File: config.mk
export PLATFORM = asap7
export DESIGN_NAME = regfile_wb_scheduler
export DESIGN_NICKNAME = d
export VERILOG_FILES = /design/src/rtl/regfile_wb_scheduler_pkg.sv /design/src/rtl/regfile_wb_scheduler_rr_arbiter.sv /design/src/rtl/regfile_wb_scheduler.sv
export SDC_FILE = /design/constraint.sdc
export NUM_CORES = 1
export LEC_CHECK = 0
export BUFFER_PORTS_ARGS = -buffer_cell BUFx2_ASAP7_75t_R
export CAP_MARGIN = 20
export CELL_PAD_IN_SITES_DETAIL_PLACEMENT = 0
export CELL_PAD_IN_SITES_GLOBAL_PLACEMENT = 1
export CORE_AREA = 1 1 35.7 35.9
export CORNER = WC
export DETAILED_ROUTE_END_ITERATION = 16
export DIE_AREA = 0 0 36.7 36.9
export GPL_TIMING_DRIVEN = 0
export PLACE_DENSITY = 0.7
export RECOVER_POWER = 50
export SYNTH_ARGS = -nofsm -noshare
export SYNTH_HDL_FRONTEND = slang
export SYNTH_SLANG_ARGS = --single-unit
File: constraint.sdc
# times in ps, capacitances in fF
create_clock -name clk -period 874 [get_ports clk]
set_input_delay 0 -clock clk [delete_from_list [all_inputs] [get_ports clk]]
set_output_delay 0 -clock clk [all_outputs]
set_load 2 [all_outputs]
File: src/rtl/regfile_wb_scheduler_pkg.sv
// Shared types and constants for the register-file write-back scheduler.
package regfile_wb_scheduler_pkg;

    localparam int MAX_REG_ID = 16;
    localparam int REG_ID_W   = 4;
    localparam int VEC_BITS   = 256;
    localparam int TINY_CNT_W = 8;

    typedef logic [REG_ID_W-1:0]   RegisterID;
    typedef logic [VEC_BITS-1:0]   VectorValue;
    typedef logic [TINY_CNT_W-1:0] TinyCounter;

    typedef enum logic [1:0] {
        RUN    = 2'd0,
        DRAIN  = 2'd1,
        HALTED = 2'd2
    } sched_state_t;

    // The halted output drives this bit of machine_flags.
    localparam logic [31:0] MACHINE_FLAGS_MASK_HALT = 32'h0000_0001;

endpackage

File: src/rtl/regfile_wb_scheduler_rr_arbiter.sv
// Combinational round-robin arbiter: scans from ptr, returns a one-hot grant
// and the pointer value to load when a grant is taken.
module regfile_wb_scheduler_rr_arbiter
    import regfile_wb_scheduler_pkg::*;
#(
    parameter int N  = 3,
    parameter int PW = (N > 1) ? $clog2(N) : 1
) (
    input  logic [N-1:0]  req,
    input  logic [PW-1:0] ptr,
    output logic [N-1:0]  gnt,
    output logic [PW-1:0] nxt_ptr
);

    always_comb begin
        int unsigned idx;
        idx     = 0;
        gnt     = '0;
        nxt_ptr = ptr;
        for (int unsigned k = 0; k < N; k++) begin
            idx = (32'(ptr) + k) % N;
            if (gnt == '0 && req[idx]) begin
                gnt[idx] = 1'b1;
                nxt_ptr  = PW'((idx + 1) % N);
            end
        end
    end

endmodule

File: src/rtl/regfile_wb_scheduler.sv
// Write-back scheduler: arbitrates requesters onto the register-file write port,
// tracks pending writes per register and sequences halt.
module regfile_wb_scheduler
    import regfile_wb_scheduler_pkg::*;
#(
    parameter int NUM_REQ  = 3,
    parameter int NUM_REGS = MAX_REG_ID,
    parameter int ID_W     = REG_ID_W,
    parameter int VEC_W    = VEC_BITS,
    parameter int CNT_W    = TINY_CNT_W
) (
    input  logic                     clk,
    input  logic                     rst_n,
    input  logic [NUM_REQ-1:0]       wb_valid,
    input  logic [NUM_REQ*ID_W-1:0]  wb_id,
    input  logic [NUM_REQ*VEC_W-1:0] wb_data,
    output logic [NUM_REQ-1:0]       wb_ready,
    output logic                     rf_we,
    output logic [ID_W-1:0]          rf_wid,
    output logic [VEC_W-1:0]         rf_wdata,
    input  logic                     iss_valid,
    input  logic [ID_W-1:0]          iss_id,
    output logic                     iss_ready,
    input  logic [ID_W-1:0]          rd_id,
    output logic                     rd_busy,
    input  logic                     halt_req,
    output logic                     halted,
    output logic                     err_underflow
);

    localparam int PW = (NUM_REQ > 1) ? $clog2(NUM_REQ) : 1;

    sched_state_t         state;
    logic [PW-1:0]        rr_ptr;
    logic [PW-1:0]        nxt_ptr;
    logic [NUM_REQ-1:0]   req;
    logic [NUM_REQ-1:0]   gnt;
    logic [CNT_W-1:0]     cnt [NUM_REGS];
    logic [NUM_REGS-1:0]  inc_vec;
    logic [NUM_REGS-1:0]  dec_vec;
    logic [ID_W-1:0]      win_id;
    logic [VEC_W-1:0]     win_data;
    logic                 iss_ok;
    logic                 rd_ok;
    logic                 commit_ok;
    logic                 iss_fire;
    logic                 all_idle;

    assign req = (rst_n && state != HALTED) ? wb_valid : '0;

    regfile_wb_scheduler_rr_arbiter #(.N(NUM_REQ), .PW(PW)) u_rr_arbiter (
        .req     (req),
        .ptr     (rr_ptr),
        .gnt     (gnt),
        .nxt_ptr (nxt_ptr)
    );

    assign wb_ready  = gnt;
    assign iss_ok    = 32'(iss_id) < NUM_REGS;
    assign rd_ok     = 32'(rd_id) < NUM_REGS;
    assign commit_ok = rf_we && (32'(rf_wid) < NUM_REGS);
    assign iss_ready = rst_n && (state == RUN) && iss_ok && (cnt[iss_id] != '1);
    assign iss_fire  = iss_valid && iss_ready;
    assign rd_busy   = rd_ok && (cnt[rd_id] != '0);

    always_comb begin
        win_id   = '0;
        win_data = '0;
        for (int unsigned i = 0; i < NUM_REQ; i++) begin
            if (gnt[i]) begin
                win_id   = wb_id[i*ID_W +: ID_W];
                win_data = wb_data[i*VEC_W +: VEC_W];
            end
        end
    end

    always_comb begin
        inc_vec  = '0;
        dec_vec  = '0;
        all_idle = !rf_we && (wb_valid == '0);
        for (int unsigned r = 0; r < NUM_REGS; r++) begin
            inc_vec[r] = iss_fire && (32'(iss_id) == r);
            dec_vec[r] = commit_ok && (32'(rf_wid) == r);
            if (cnt[r] != '0) all_idle = 1'b0;
        end
    end

    // Simultaneous issue and commit on one register cancel; commits never wrap below zero.
    always_ff @(posedge clk or negedge rst_n) begin
        if (!rst_n) begin
            for (int unsigned r = 0; r < NUM_REGS; r++) cnt[r] <= '0;
            err_underflow <= 1'b0;
        end else begin
            for (int unsigned r = 0; r < NUM_REGS; r++) begin
                if (inc_vec[r] && !dec_vec[r])
                    cnt[r] <= cnt[r] + CNT_W'(1);
                else if (dec_vec[r] && !inc_vec[r] && cnt[r] != '0)
                    cnt[r] <= cnt[r] - CNT_W'(1);
            end
            if (commit_ok && cnt[rf_wid] == '0) err_underflow <= 1'b1;
        end
    end

    always_ff @(posedge clk or negedge rst_n) begin
        if (!rst_n) begin
            state    <= RUN;
            halted   <= 1'b0;
            rr_ptr   <= '0;
            rf_we    <= 1'b0;
            rf_wid   <= '0;
            rf_wdata <= '0;
        end else begin
            rf_we <= |gnt;
            if (|gnt) begin
                rf_wid   <= win_id;
                rf_wdata <= win_data;
                rr_ptr   <= nxt_ptr;
            end
            case (state)
                RUN:    if (halt_req) state <= DRAIN;
                DRAIN:  if (all_idle) begin
                            state  <= HALTED;
                            halted <= 1'b1;
                        end
                HALTED: halted <= 1'b1;
                default: state <= RUN;
            endcase
        end
    end

    always_ff @(posedge clk) begin
        if (rst_n) begin
            if (iss_valid) assert (iss_ok);
            assert (rd_ok);
            if (|gnt) assert (32'(win_id) < NUM_REGS);
        end
    end

endmodule

* Word level (Yosys, flattened, before mapping) *
Cells that the tools add are included.

word-level totals
  register bits after elaboration = 395
  input bits = 795
  word-level logic and storage cells = 374
  output and inout port bits = 268

cells by class
  reduce and logical (&&, ||, !) cells = 170
  equality and inequality tests = 36
  bitwise gates (word level) = 6
  div/mod/pow operators = 6
  $lt $le $gt $ge = 9
  add/subtract/negate cells = 37
  multiplexer cells = 87

operators by type and width
  cell                   count
  $mux 256               3
  $mux 8                 38
  $mod 32x2->32 const B  5
  $reduce_bool 8->1      17
  $add 8x1->8 const B    16
  $sub 8x1->8 const B    16
  $add 32x1->32 const B  3
  $bmux 8 s4             3
  $ge 32x1->1 const B    3
  $lt 32x3->1 const B    3
  $logic_and 1x1->1      91
  $eq 4x4->1 const B     16
  $reduce_bool 2->1      17
  $logic_not 1->1        33
  $eq 4x3->1 const B     8
  $mod 2x2->32 const B   1
  $mux 1                 23
  $eq 4x2->1 const B     4
  $ge 5x5->1 const B     3
  $not 4->5              3
  $mux 3                 4
  $mux 4                 3
  $mux 2                 5
  $logic_not 3->1        3
  20 further kinds       30

* Depth between registers and ports, before layout *
Gate-level depths: netlist of the first run.

  depth after elaboration = 20
  gate-level depth with buffers = 19
  depth with buffers taken out = 15

* Cells and area by module *
Synthesis of the first run repeated with hierarchy kept, for this count alone.

unflattened totals
  cell total of the unflattened synthesis = 2937
  area total of the unflattened synthesis = 390.263 µm²

by module, submodules not included
  module                           area each (µm²)  cells an instance  times used
  regfile_wb_scheduler             388.309          2915               1
  regfile_wb_scheduler_rr_arbiter  1.954            22                 1

* Worst setup path after synthesis of the first run *
No wires, ideal clock.

  path kind = register to register
  start = register cnt[8] (netlist name)
  end = register cnt[68] (netlist name)
  cell stages (with the launch flop) = 17
  library setup time = 34.5 ps
  path buffers = 2
  clock period less this slack = 791.2 ps
  data arrival time = 756.6 ps
  slack = 82.8 ps
  data required time = 839.5 ps
  path through = DFFASRHQNx1 -> INVx1 -> OA211x2 -> OA33x2 -> OA211x2 -> AND2x2 -> AO31x2 -> INVx3 -> BUFx12f -> AND4x1 -> BUFx2 -> NAND2x1 -> FAx1 -> INVx1 -> OR4x1 -> OAI21x1 -> XNOR2x2

between the ends
  cells in the longest elaborated chain, start to end = 11
  elaborated cells on any way between the ends = 13

ends and longest elaborated chain
  what                                          line                        RTL
  start: declaration                            regfile_wb_scheduler.sv:38  logic [CNT_W-1:0] cnt [NUM_REGS];
  start signal: indexed assignment              regfile_wb_scheduler.sv:96  cnt[r] <= cnt[r] + CNT_W'(1);
  start signal: indexed assignment              regfile_wb_scheduler.sv:98  cnt[r] <= cnt[r] - CNT_W'(1);
  $bmux 8 s4 *                                  regfile_wb_scheduler.sv:62  assign iss_ready = rst_n && (state == RUN) && iss_ok && (cnt[iss_id] != '1);
  $mux 8 (not written as such) * (2 in series)  regfile_wb_scheduler.sv:62
  $ne 8x8->1 *                                  regfile_wb_scheduler.sv:62
  $logic_and 1x1->1 *                           regfile_wb_scheduler.sv:62
  $logic_and 1x1->1 *                           regfile_wb_scheduler.sv:63  assign iss_fire = iss_valid && iss_ready;
  $logic_and 1x1->1 *                           regfile_wb_scheduler.sv:82  inc_vec[r] = iss_fire && (32'(iss_id) == r);
  $logic_not 1->1                               regfile_wb_scheduler.sv:97  else if (dec_vec[r] && !inc_vec[r] && cnt[r] != '0)
  $logic_and 1x1->1 (2 in series)               regfile_wb_scheduler.sv:97
  $reduce_bool 2->1 (no source line)            n/a

Mark *: on every way between the ends. The rest lies on a longest branch, timed or not. The select of a mux whose other input is x is not followed.
A chain may end at the register's enable or synchronous reset.

* Worst setup path after layout of the first run *
  start = input port rst_n
  end = register rf_wdata[93]

between the ends
  cells in the longest elaborated chain, start to end = 14
  elaborated cells on any way between the ends = 21

ends and longest elaborated chain
  what                          line                                   RTL
  start: declaration            regfile_wb_scheduler.sv:13             input logic rst_n,
  $logic_and 1x1->1 *           regfile_wb_scheduler.sv:49             assign req = (rst_n && state != HALTED) ? wb_valid : '0;
  $mux 3 *                      regfile_wb_scheduler.sv:49
  $bmux 1 s2                    regfile_wb_scheduler_rr_arbiter.sv:22  if (gnt == '0 && req[idx]) begin
  $mux 1 (not written as such)  regfile_wb_scheduler_rr_arbiter.sv:22
  $mux 3                        regfile_wb_scheduler_rr_arbiter.sv:22
  $logic_not 3->1               regfile_wb_scheduler_rr_arbiter.sv:22
  $logic_and 1x1->1             regfile_wb_scheduler_rr_arbiter.sv:22
  $mux 3                        regfile_wb_scheduler_rr_arbiter.sv:22
  $logic_not 3->1               regfile_wb_scheduler_rr_arbiter.sv:22
  $logic_and 1x1->1             regfile_wb_scheduler_rr_arbiter.sv:22
  $mux 3 *                      regfile_wb_scheduler_rr_arbiter.sv:22
  $mux 256 (3 in series)        regfile_wb_scheduler.sv:70             if (gnt[i]) begin
  end signal: assignment        regfile_wb_scheduler.sv:116            rf_wdata <= win_data;
  end: declaration              regfile_wb_scheduler.sv:20             output logic [VEC_W-1:0] rf_wdata,

Marks and branches as above.

==> results.toml, run 1 <==
[run_status]
status = "finished with violations"
violations = "max-slew violations"

[yosys]
synth_cells = 2690
syn_area_per_cell_um2 = 0.140
synth_area_leaders = "DFFASRHQNx1 40%, AO222x2 12%, NAND2x1 8.9%"
async_flop_share = 1.00
synth_warnings = 1
synth_top_area_share = 0.397
yosys.area.top_type = "DFFASRHQNx1"
synth_flop_cell = "DFFASRHQNx1"
syn_area_um2 = 377
synth_commonest_cells = "407 x INVx1, 395 x DFFASRHQNx1, 382 x NAND2x1"
synth.distinct_cells = 43
synthMostInstantiatedCell = "INVx1"
ys_seq_area_frac = 0.397
synth-seq-cells = 395

[worst_setup_path]
r2r-start = "cnt[57]"
r2r_cells = 14
critPathKind = "in2reg"
cp-end-kind = "register"
path_max_fanout = 61
critPathMaxStageDelay_ps = 76
path_cells = "BUFx2 > BUFx2 > BUFx2 > BUFx2 > BUFx4 > BUFx2 > BUFx8 > BUFx24 > BUFx24 > BUFx24 > OA21x2 > OA21x2 > OA211x2 > BUFx2 > BUFx2 > BUFx2 > AO222x2 > BUFx2 > OA21x2 > BUFx2"
rrSetupSlack_ps = 23
critPathLaunchType = "primary input"
crit_path_top_delay_cell = "BUFx24"
r2r-end = "cnt[78]"
cp.arrival_ps = 990
crit_top_cell = "BUFx2"
worstPathRequired_ps = 1006

[route]
route.detailed.drc = 0
wirelength_um = 22000
via_per_inst = 7.42
wl_m3_um = 8940
dr.pass1.iters = 6
first_iter_violations = 1188
wire_per_inst_um = 3.39
vias = 48200
m4WireLength_um = 4390
wl_m2_um = 6860
ant_nets = 0

[min_path]
whs_path_depth = 6
hold_path.startpoint = "wb_data[587]"
worst_hold_path_type = "in2reg"
min_to = "rf_wdata[75]"

[timing]
max_slew_margin = -0.459
fmax_mhz = 1170
period_minus_slack_ps = 858
finalCritPeriodShare = 0.982
finalHoldViolCount = 0
drv_slew = 230
rsz0062_at_grt = "no"
finalClockSkew_ps = 19.8
worst_pin_slew_ps = 467
final-setup-viol-count = 0

[cells_and_area]
nFillCells = 6280
area_growth_pct = 69.4
drive_above_1_share = 0.670
antennaDiodeCount = 0
fin_nets = 6968
postLayoutCellArea_um2 = 639
post-route-util = 0.533

[cts]
clkTransAtPathRegs_ps = 23
cts-root-buf = "BUFx8"
insertion_delay_ps = 154
cts_buffers = 27
ctsLongestPathBuffers = 3
cts.sinks = 395
htree_levels = 1
cts_tree = "built"

[global_route]
first_global_vias = 36300
grt_pass1_wl_um = 27400
grt_max_degree = 63
grt-ovfl-total = 0
grt_use_total = 0.177

[placement]
dpl_cell_area_um2 = 483
gp_congestion = 0.760
dp_hpwl_um = 17300
buffer_ports.inserted = 1057

[floorplan]
num_rows = 128
die_area_um2 = 1350
fp.dieH_um = 36.9
fp.dieW_um = 36.7
core_um2 = 1200
start_util = 0.315
ios = 1063

[power]
leakagePower_nw = 7210
irDropWorstVdd_v = 0.00149
p_per_area_nw_per_um2 = 2690

[job]
cap_violations = 0
## registers in the layout (all words and copies together), names as in the netlist
register       cells
rf_wdata         256
state              2
err_underflow      1
rf_we              1
rr_ptr             2
rf_wid             4
cnt              128
halted             1
## timing repair
action / 4_1_cts / 5_1_grt
setup buffers: 0 / 5
hold endpoints to repair: 527 / 264
hold buffers: 906 / 1070
endpoints found under the setup margin: 0 / 5
## cell families (layout without fill, tap and decap cells)
logic type,after synthesis,in the layout,synth area share
XOR/XNOR,97,97,0.0418
other,1,395,0.000116
flip-flops,395,395,0.397
adder cells (fa/ha/maj),16,16,0.00866
AND/OR/NAND/NOR,752,752,0.183
AO/OA/AOI/OAI,800,800,0.276
buffers and inverters,629,3723,0.0932
## how the worst max path moves through the flow
stage / endpoint / cells past startpoint / start
2_1_floorplan: cnt[68] / 16 / cnt[8]
3_3_place_gp: cnt[68] / 14 / rst_n
3_5_place_dp: cnt[68] / 16 / cnt[8]
4_1_cts: cnt[68] / 16 / cnt[8]
5_1_grt: rf_wdata[93] / 20 / rst_n
6_report: rf_wdata[93] / 20 / rst_n
## through the flow
stage	hold slack (ps)	total power, W	std cells	worst slack, ps	TNS [ps]
6_report	4.47	0.00172	6499	15.7	0
5_1_grt	-1.06	0.00176	6499	1.20	0
4_1_cts	-85.4	0.00160	5424	5.21	0
3_5_place_dp	18.6	0.00113	4468	12.9	0
3_3_place_gp	50.6	0.00114	4462	-1259	-653208
2_1_floorplan	-28.2	0.000934	3084	82.8	0
## worst max-delay path: cells and delay by family
| kind | cells | cell delay, ps |
|---|---|---|
| AOI/OAI and AO/OA | 5 | 242 |
| buffers and inverters | 15 | 669 |
## final cells by class
| class | instances | area, µm² | area share |
|---|---|---|---|
| Sequential cell | 395 | 150 | 0.234 |
| Inverter | 418 | 18.5 | 0.0290 |
| Clock inverter | 6 | 1.31 | 0.00205 |
| Clock buffer | 44 | 10.6 | 0.0166 |
| Buffer | 211 | 16.7 | 0.0262 |
| Multi-Input combinational cell | 1665 | 192 | 0.301 |
| Timing Repair Buffer | 3044 | 223 | 0.349 |
| Tap cell | 321 | 9.36 | 0.0147 |
| Tie cell | 395 | 17.3 | 0.0270 |
## routing by layer
metal | GRT usage | vias to the layer above | part of all wire
M1 | - | 16100 | -
M2 | 0.370 | 25800 | 0.31
M3 | 0.286 | 5206 | 0.41
M4 | 0.143 | 1052 | 0.20
M5 | 0.0942 | 52 | 0.080
M6 | 0.00141 | 10 | 0.0030
M7 | 0 | - | 0.00064
## report_power, final
part	internal [W]	switching, W
logic	0.000435	0.000374
registers	0.000457	0.0000721
clock network	0.000203	0.000170
total	0.00109	0.000616
## cell usage in the layout, fill, tap and decap left out, drive strengths merged
| cell type | Yosys | final |
|---|---|---|
| NOR2 | 49 | 49 |
| AO222 | 260 | 260 |
| OAI22 | 3 | 3 |
| CKINVDC | 0 | 3 |
| AND5 | 23 | 23 |
| AOI211 | 14 | 14 |
| TIEHI | 1 | 395 |
| OA31 | 1 | 1 |
| AO32 | 20 | 20 |
| OR2 | 23 | 23 |
| AOI22 | 1 | 1 |
| AOI21 | 12 | 12 |
| FA | 16 | 16 |
| OAI21 | 20 | 20 |
| OA33 | 13 | 13 |
| OA211 | 83 | 83 |
| OR4 | 36 | 36 |
| AND4 | 43 | 43 |
| AO31 | 2 | 2 |
| NAND2 | 382 | 382 |
| AND2 | 47 | 47 |
| OA21 | 302 | 302 |
| INV | 418 | 421 |
| DFFASRHQN | 395 | 395 |
| AO21 | 63 | 63 |
| AO33 | 1 | 1 |
| NAND3 | 5 | 5 |
| NOR3 | 4 | 4 |
| AO22 | 5 | 5 |
| XNOR2 | 90 | 90 |
| AND3 | 77 | 77 |
| XOR2 | 7 | 7 |
| OR5 | 20 | 20 |
| OR3 | 43 | 43 |
| BUF | 211 | 3299 |
Note: power is estimated with default switching activity, not from simulation.
==> inputs of run 2 (changes only) <==
CELL_PAD_IN_SITES_DETAIL_PLACEMENT = 2   (was 0)
CELL_PAD_IN_SITES_GLOBAL_PLACEMENT = 2   (was 1)
CORE_AREA = default   (was 1 1 35.7 35.9)
CORE_MARGIN = 1   (was default)
CORE_UTILIZATION = 32   (was default)
DIE_AREA = default   (was 0 0 36.7 36.9)
PLACE_DENSITY = 0.84   (was 0.7)
==> results.toml, run 2 (synthesized netlist as in run 1, its figures left out) <==
[route]
first_iter_violations = 1671
vias = 55000
wl_m3_um = 14700
m4WireLength_um = 6880
top_layer = "M7"
dr.pass1.iters = 6
wl_m2_um = 8200
ant_nets = 0
wirelength_um = 34500
route.detailed.drc = 0
wire_per_inst_um = 5.63
via_per_inst = 8.97

[global_route]
grt-ovfl-total = 0
grt_use_total = 0.234
grt_max_degree = 67
grt_pass1_wl_um = 34600
first_global_vias = 41000

[floorplan]
ios = 1063
fp.dieH_um = 36.3
fp.dieW_um = 36.3
num_rows = 126
start_util = 0.323
core_um2 = 1170
die_area_um2 = 1320

[worst_setup_path]
cp-end-kind = "register"
path_max_fanout = 10
r2r-end = "cnt[110]"
r2r_cells = 17
path_buf_inv = 5
critPathKind = "reg2reg"
critPathMaxStageDelay_ps = 99
cp.arrival_ps = 1025
crit_path_top_delay_cell = "DFFASRHQNx1"
worstPathRequired_ps = 981
path_cells = "BUFx2 > NAND2x1 > OA211x2 > OA33x2 > AND4x1 > AND3x1 > AO31x2 > INVx3 > BUFx12f > AND2x2 > INVx1 > FAx1 > INVx1 > AND3x1 > AND5x1 > OA21x2 > XNOR2x1"
rrSetupSlack_ps = -44
critPathLaunchType = "register"
r2r-start = "cnt[99]"
cp_top_family = "simple AND/OR/NAND/NOR gates"

[cts]
cts.sinks = 395
cts_tree = "built"
htree_levels = 1
insertion_delay_ps = 156
clkTransAtPathRegs_ps = 24
cts_buffers = 27
cts-root-buf = "BUFx8"
ctsLongestPathBuffers = 3

[cells_and_area]
fin_nets = 6605
mostFrequentLayoutCell = "BUFx2"
nFillCells = 8635
drive_above_1_share = 0.649
top_regs = "rf_wdata: 256 flops, cnt: 128 flops, rf_wid: 4 flops"
final_cells = 6131
largest_register = "rf_wdata"
mostFrequentLayoutCells = "2877 x BUFx2, 405 x INVx1, 395 x DFFASRHQNx1, 395 x TIEHIx1, 382 x NAND2x1"
area_growth_pct = 62.0
largest_reg_flops = 256
antennaDiodeCount = 0

[timing]
worst_pin_slew_ps = 528
finalCritPeriodShare = 1.05
final-setup-viol-count = 7
finalClockSkew_ps = 18.7
finalHoldViolCount = 0
fmax_mhz = 1090
period_minus_slack_ps = 918
max_slew_margin = -0.650
drv_slew = 297
fin_ws_ps = -44.1

[power]
leakagePower_nw = 6860
clockPowerShare = 0.207
irDropWorstVdd_v = 0.00165
switching_share = 0.411
p_per_area_nw_per_um2 = 3010
comb_power_share = 0.490
switching_power_w = 0.000756
seqPwrFrac = 0.304
p_int_w = 0.00108
finalPower_w = 0.00184

[placement]
placed_cells = 4464
gp_congestion = 0.869
dp_hpwl_um = 17800
buffer_ports.inserted = 1057

[run_status]
violations = "max-slew violations, negative setup slack"
status = "finished with violations"

[min_path]
worst_hold_path_type = "in2async"

[job]
cap_violations = 0
[run 2: layout make-up]
type / instances / area (µm²) / share of cell area
buffer: 211 / 16.7 / 0.0274
clock buffer: 39 / 9.93 / 0.0163
tap: 316 / 9.21 / 0.0151
multi-input combinational: 1665 / 192 / 0.315
timing repair buffer: 2681 / 196 / 0.321
inverter: 418 / 18.5 / 0.0303
tie: 395 / 17.3 / 0.0283
sequential: 395 / 150 / 0.245
clock inverter: 11 / 1.34 / 0.00220
[run 2: power groups by stage]
stage	clock [W]	sequential, W	combinational, W
floorplan	0	0.000521	0.000413
global placement	0	0.000540	0.000595
detailed placement	0	0.000534	0.000605
CTS	0.000367	0.000528	0.000706
global route	0.000384	0.000556	0.000901
finish	0.000380	0.000559	0.000902
[run 2: worst min-delay path: stages]
cell and delay [ps]:
BUFx2 19, BUFx2 23, BUFx2 23, BUFx2 23, BUFx4 30, BUFx2 24
BUFx2 55
[run 2: repair_timing]
item,CTS,global route
endpoints found under the hold margin,659,262
setup buffers,0,21
gates resized for setup,0,4
hold buffers,905,691
endpoints found under the setup margin,0,7
[run 2: per-stage QoR]
step	hold WS [ps]	area (µm²)	TNS, ps	util	worst slack, ps
after floorplan	-28.2	394	0	-	82.8
after global placement	47.4	481	-625584	0.412	-1168
after detailed placement	10.2	484	0	0.415	7.20
after CTS	-82.1	561	0	0.481	0.938
after global routing	3.65	611	-155	0.523	-40.9
final	0.778	611	-152	0.523	-44.1
[run 2: worst max path at each step]
stage | start | to | cells after the start
after floorplan | cnt[8] | cnt[68] | 16
after global placement | rst_n | cnt[68] | 14
after detailed placement | cnt[8] | cnt[68] | 16
after CTS | cnt[8] | cnt[68] | 16
after global routing | cnt[99] | cnt[110] | 17
final | cnt[99] | cnt[110] | 17
[run 2: layer usage]
metal	vias to the layer above	track usage
M1	15400	-
M2	29000	0.381
M3	8353	0.451
M4	1999	0.130
M5	152	0.199
M6	26	0.00756
M7	-	0
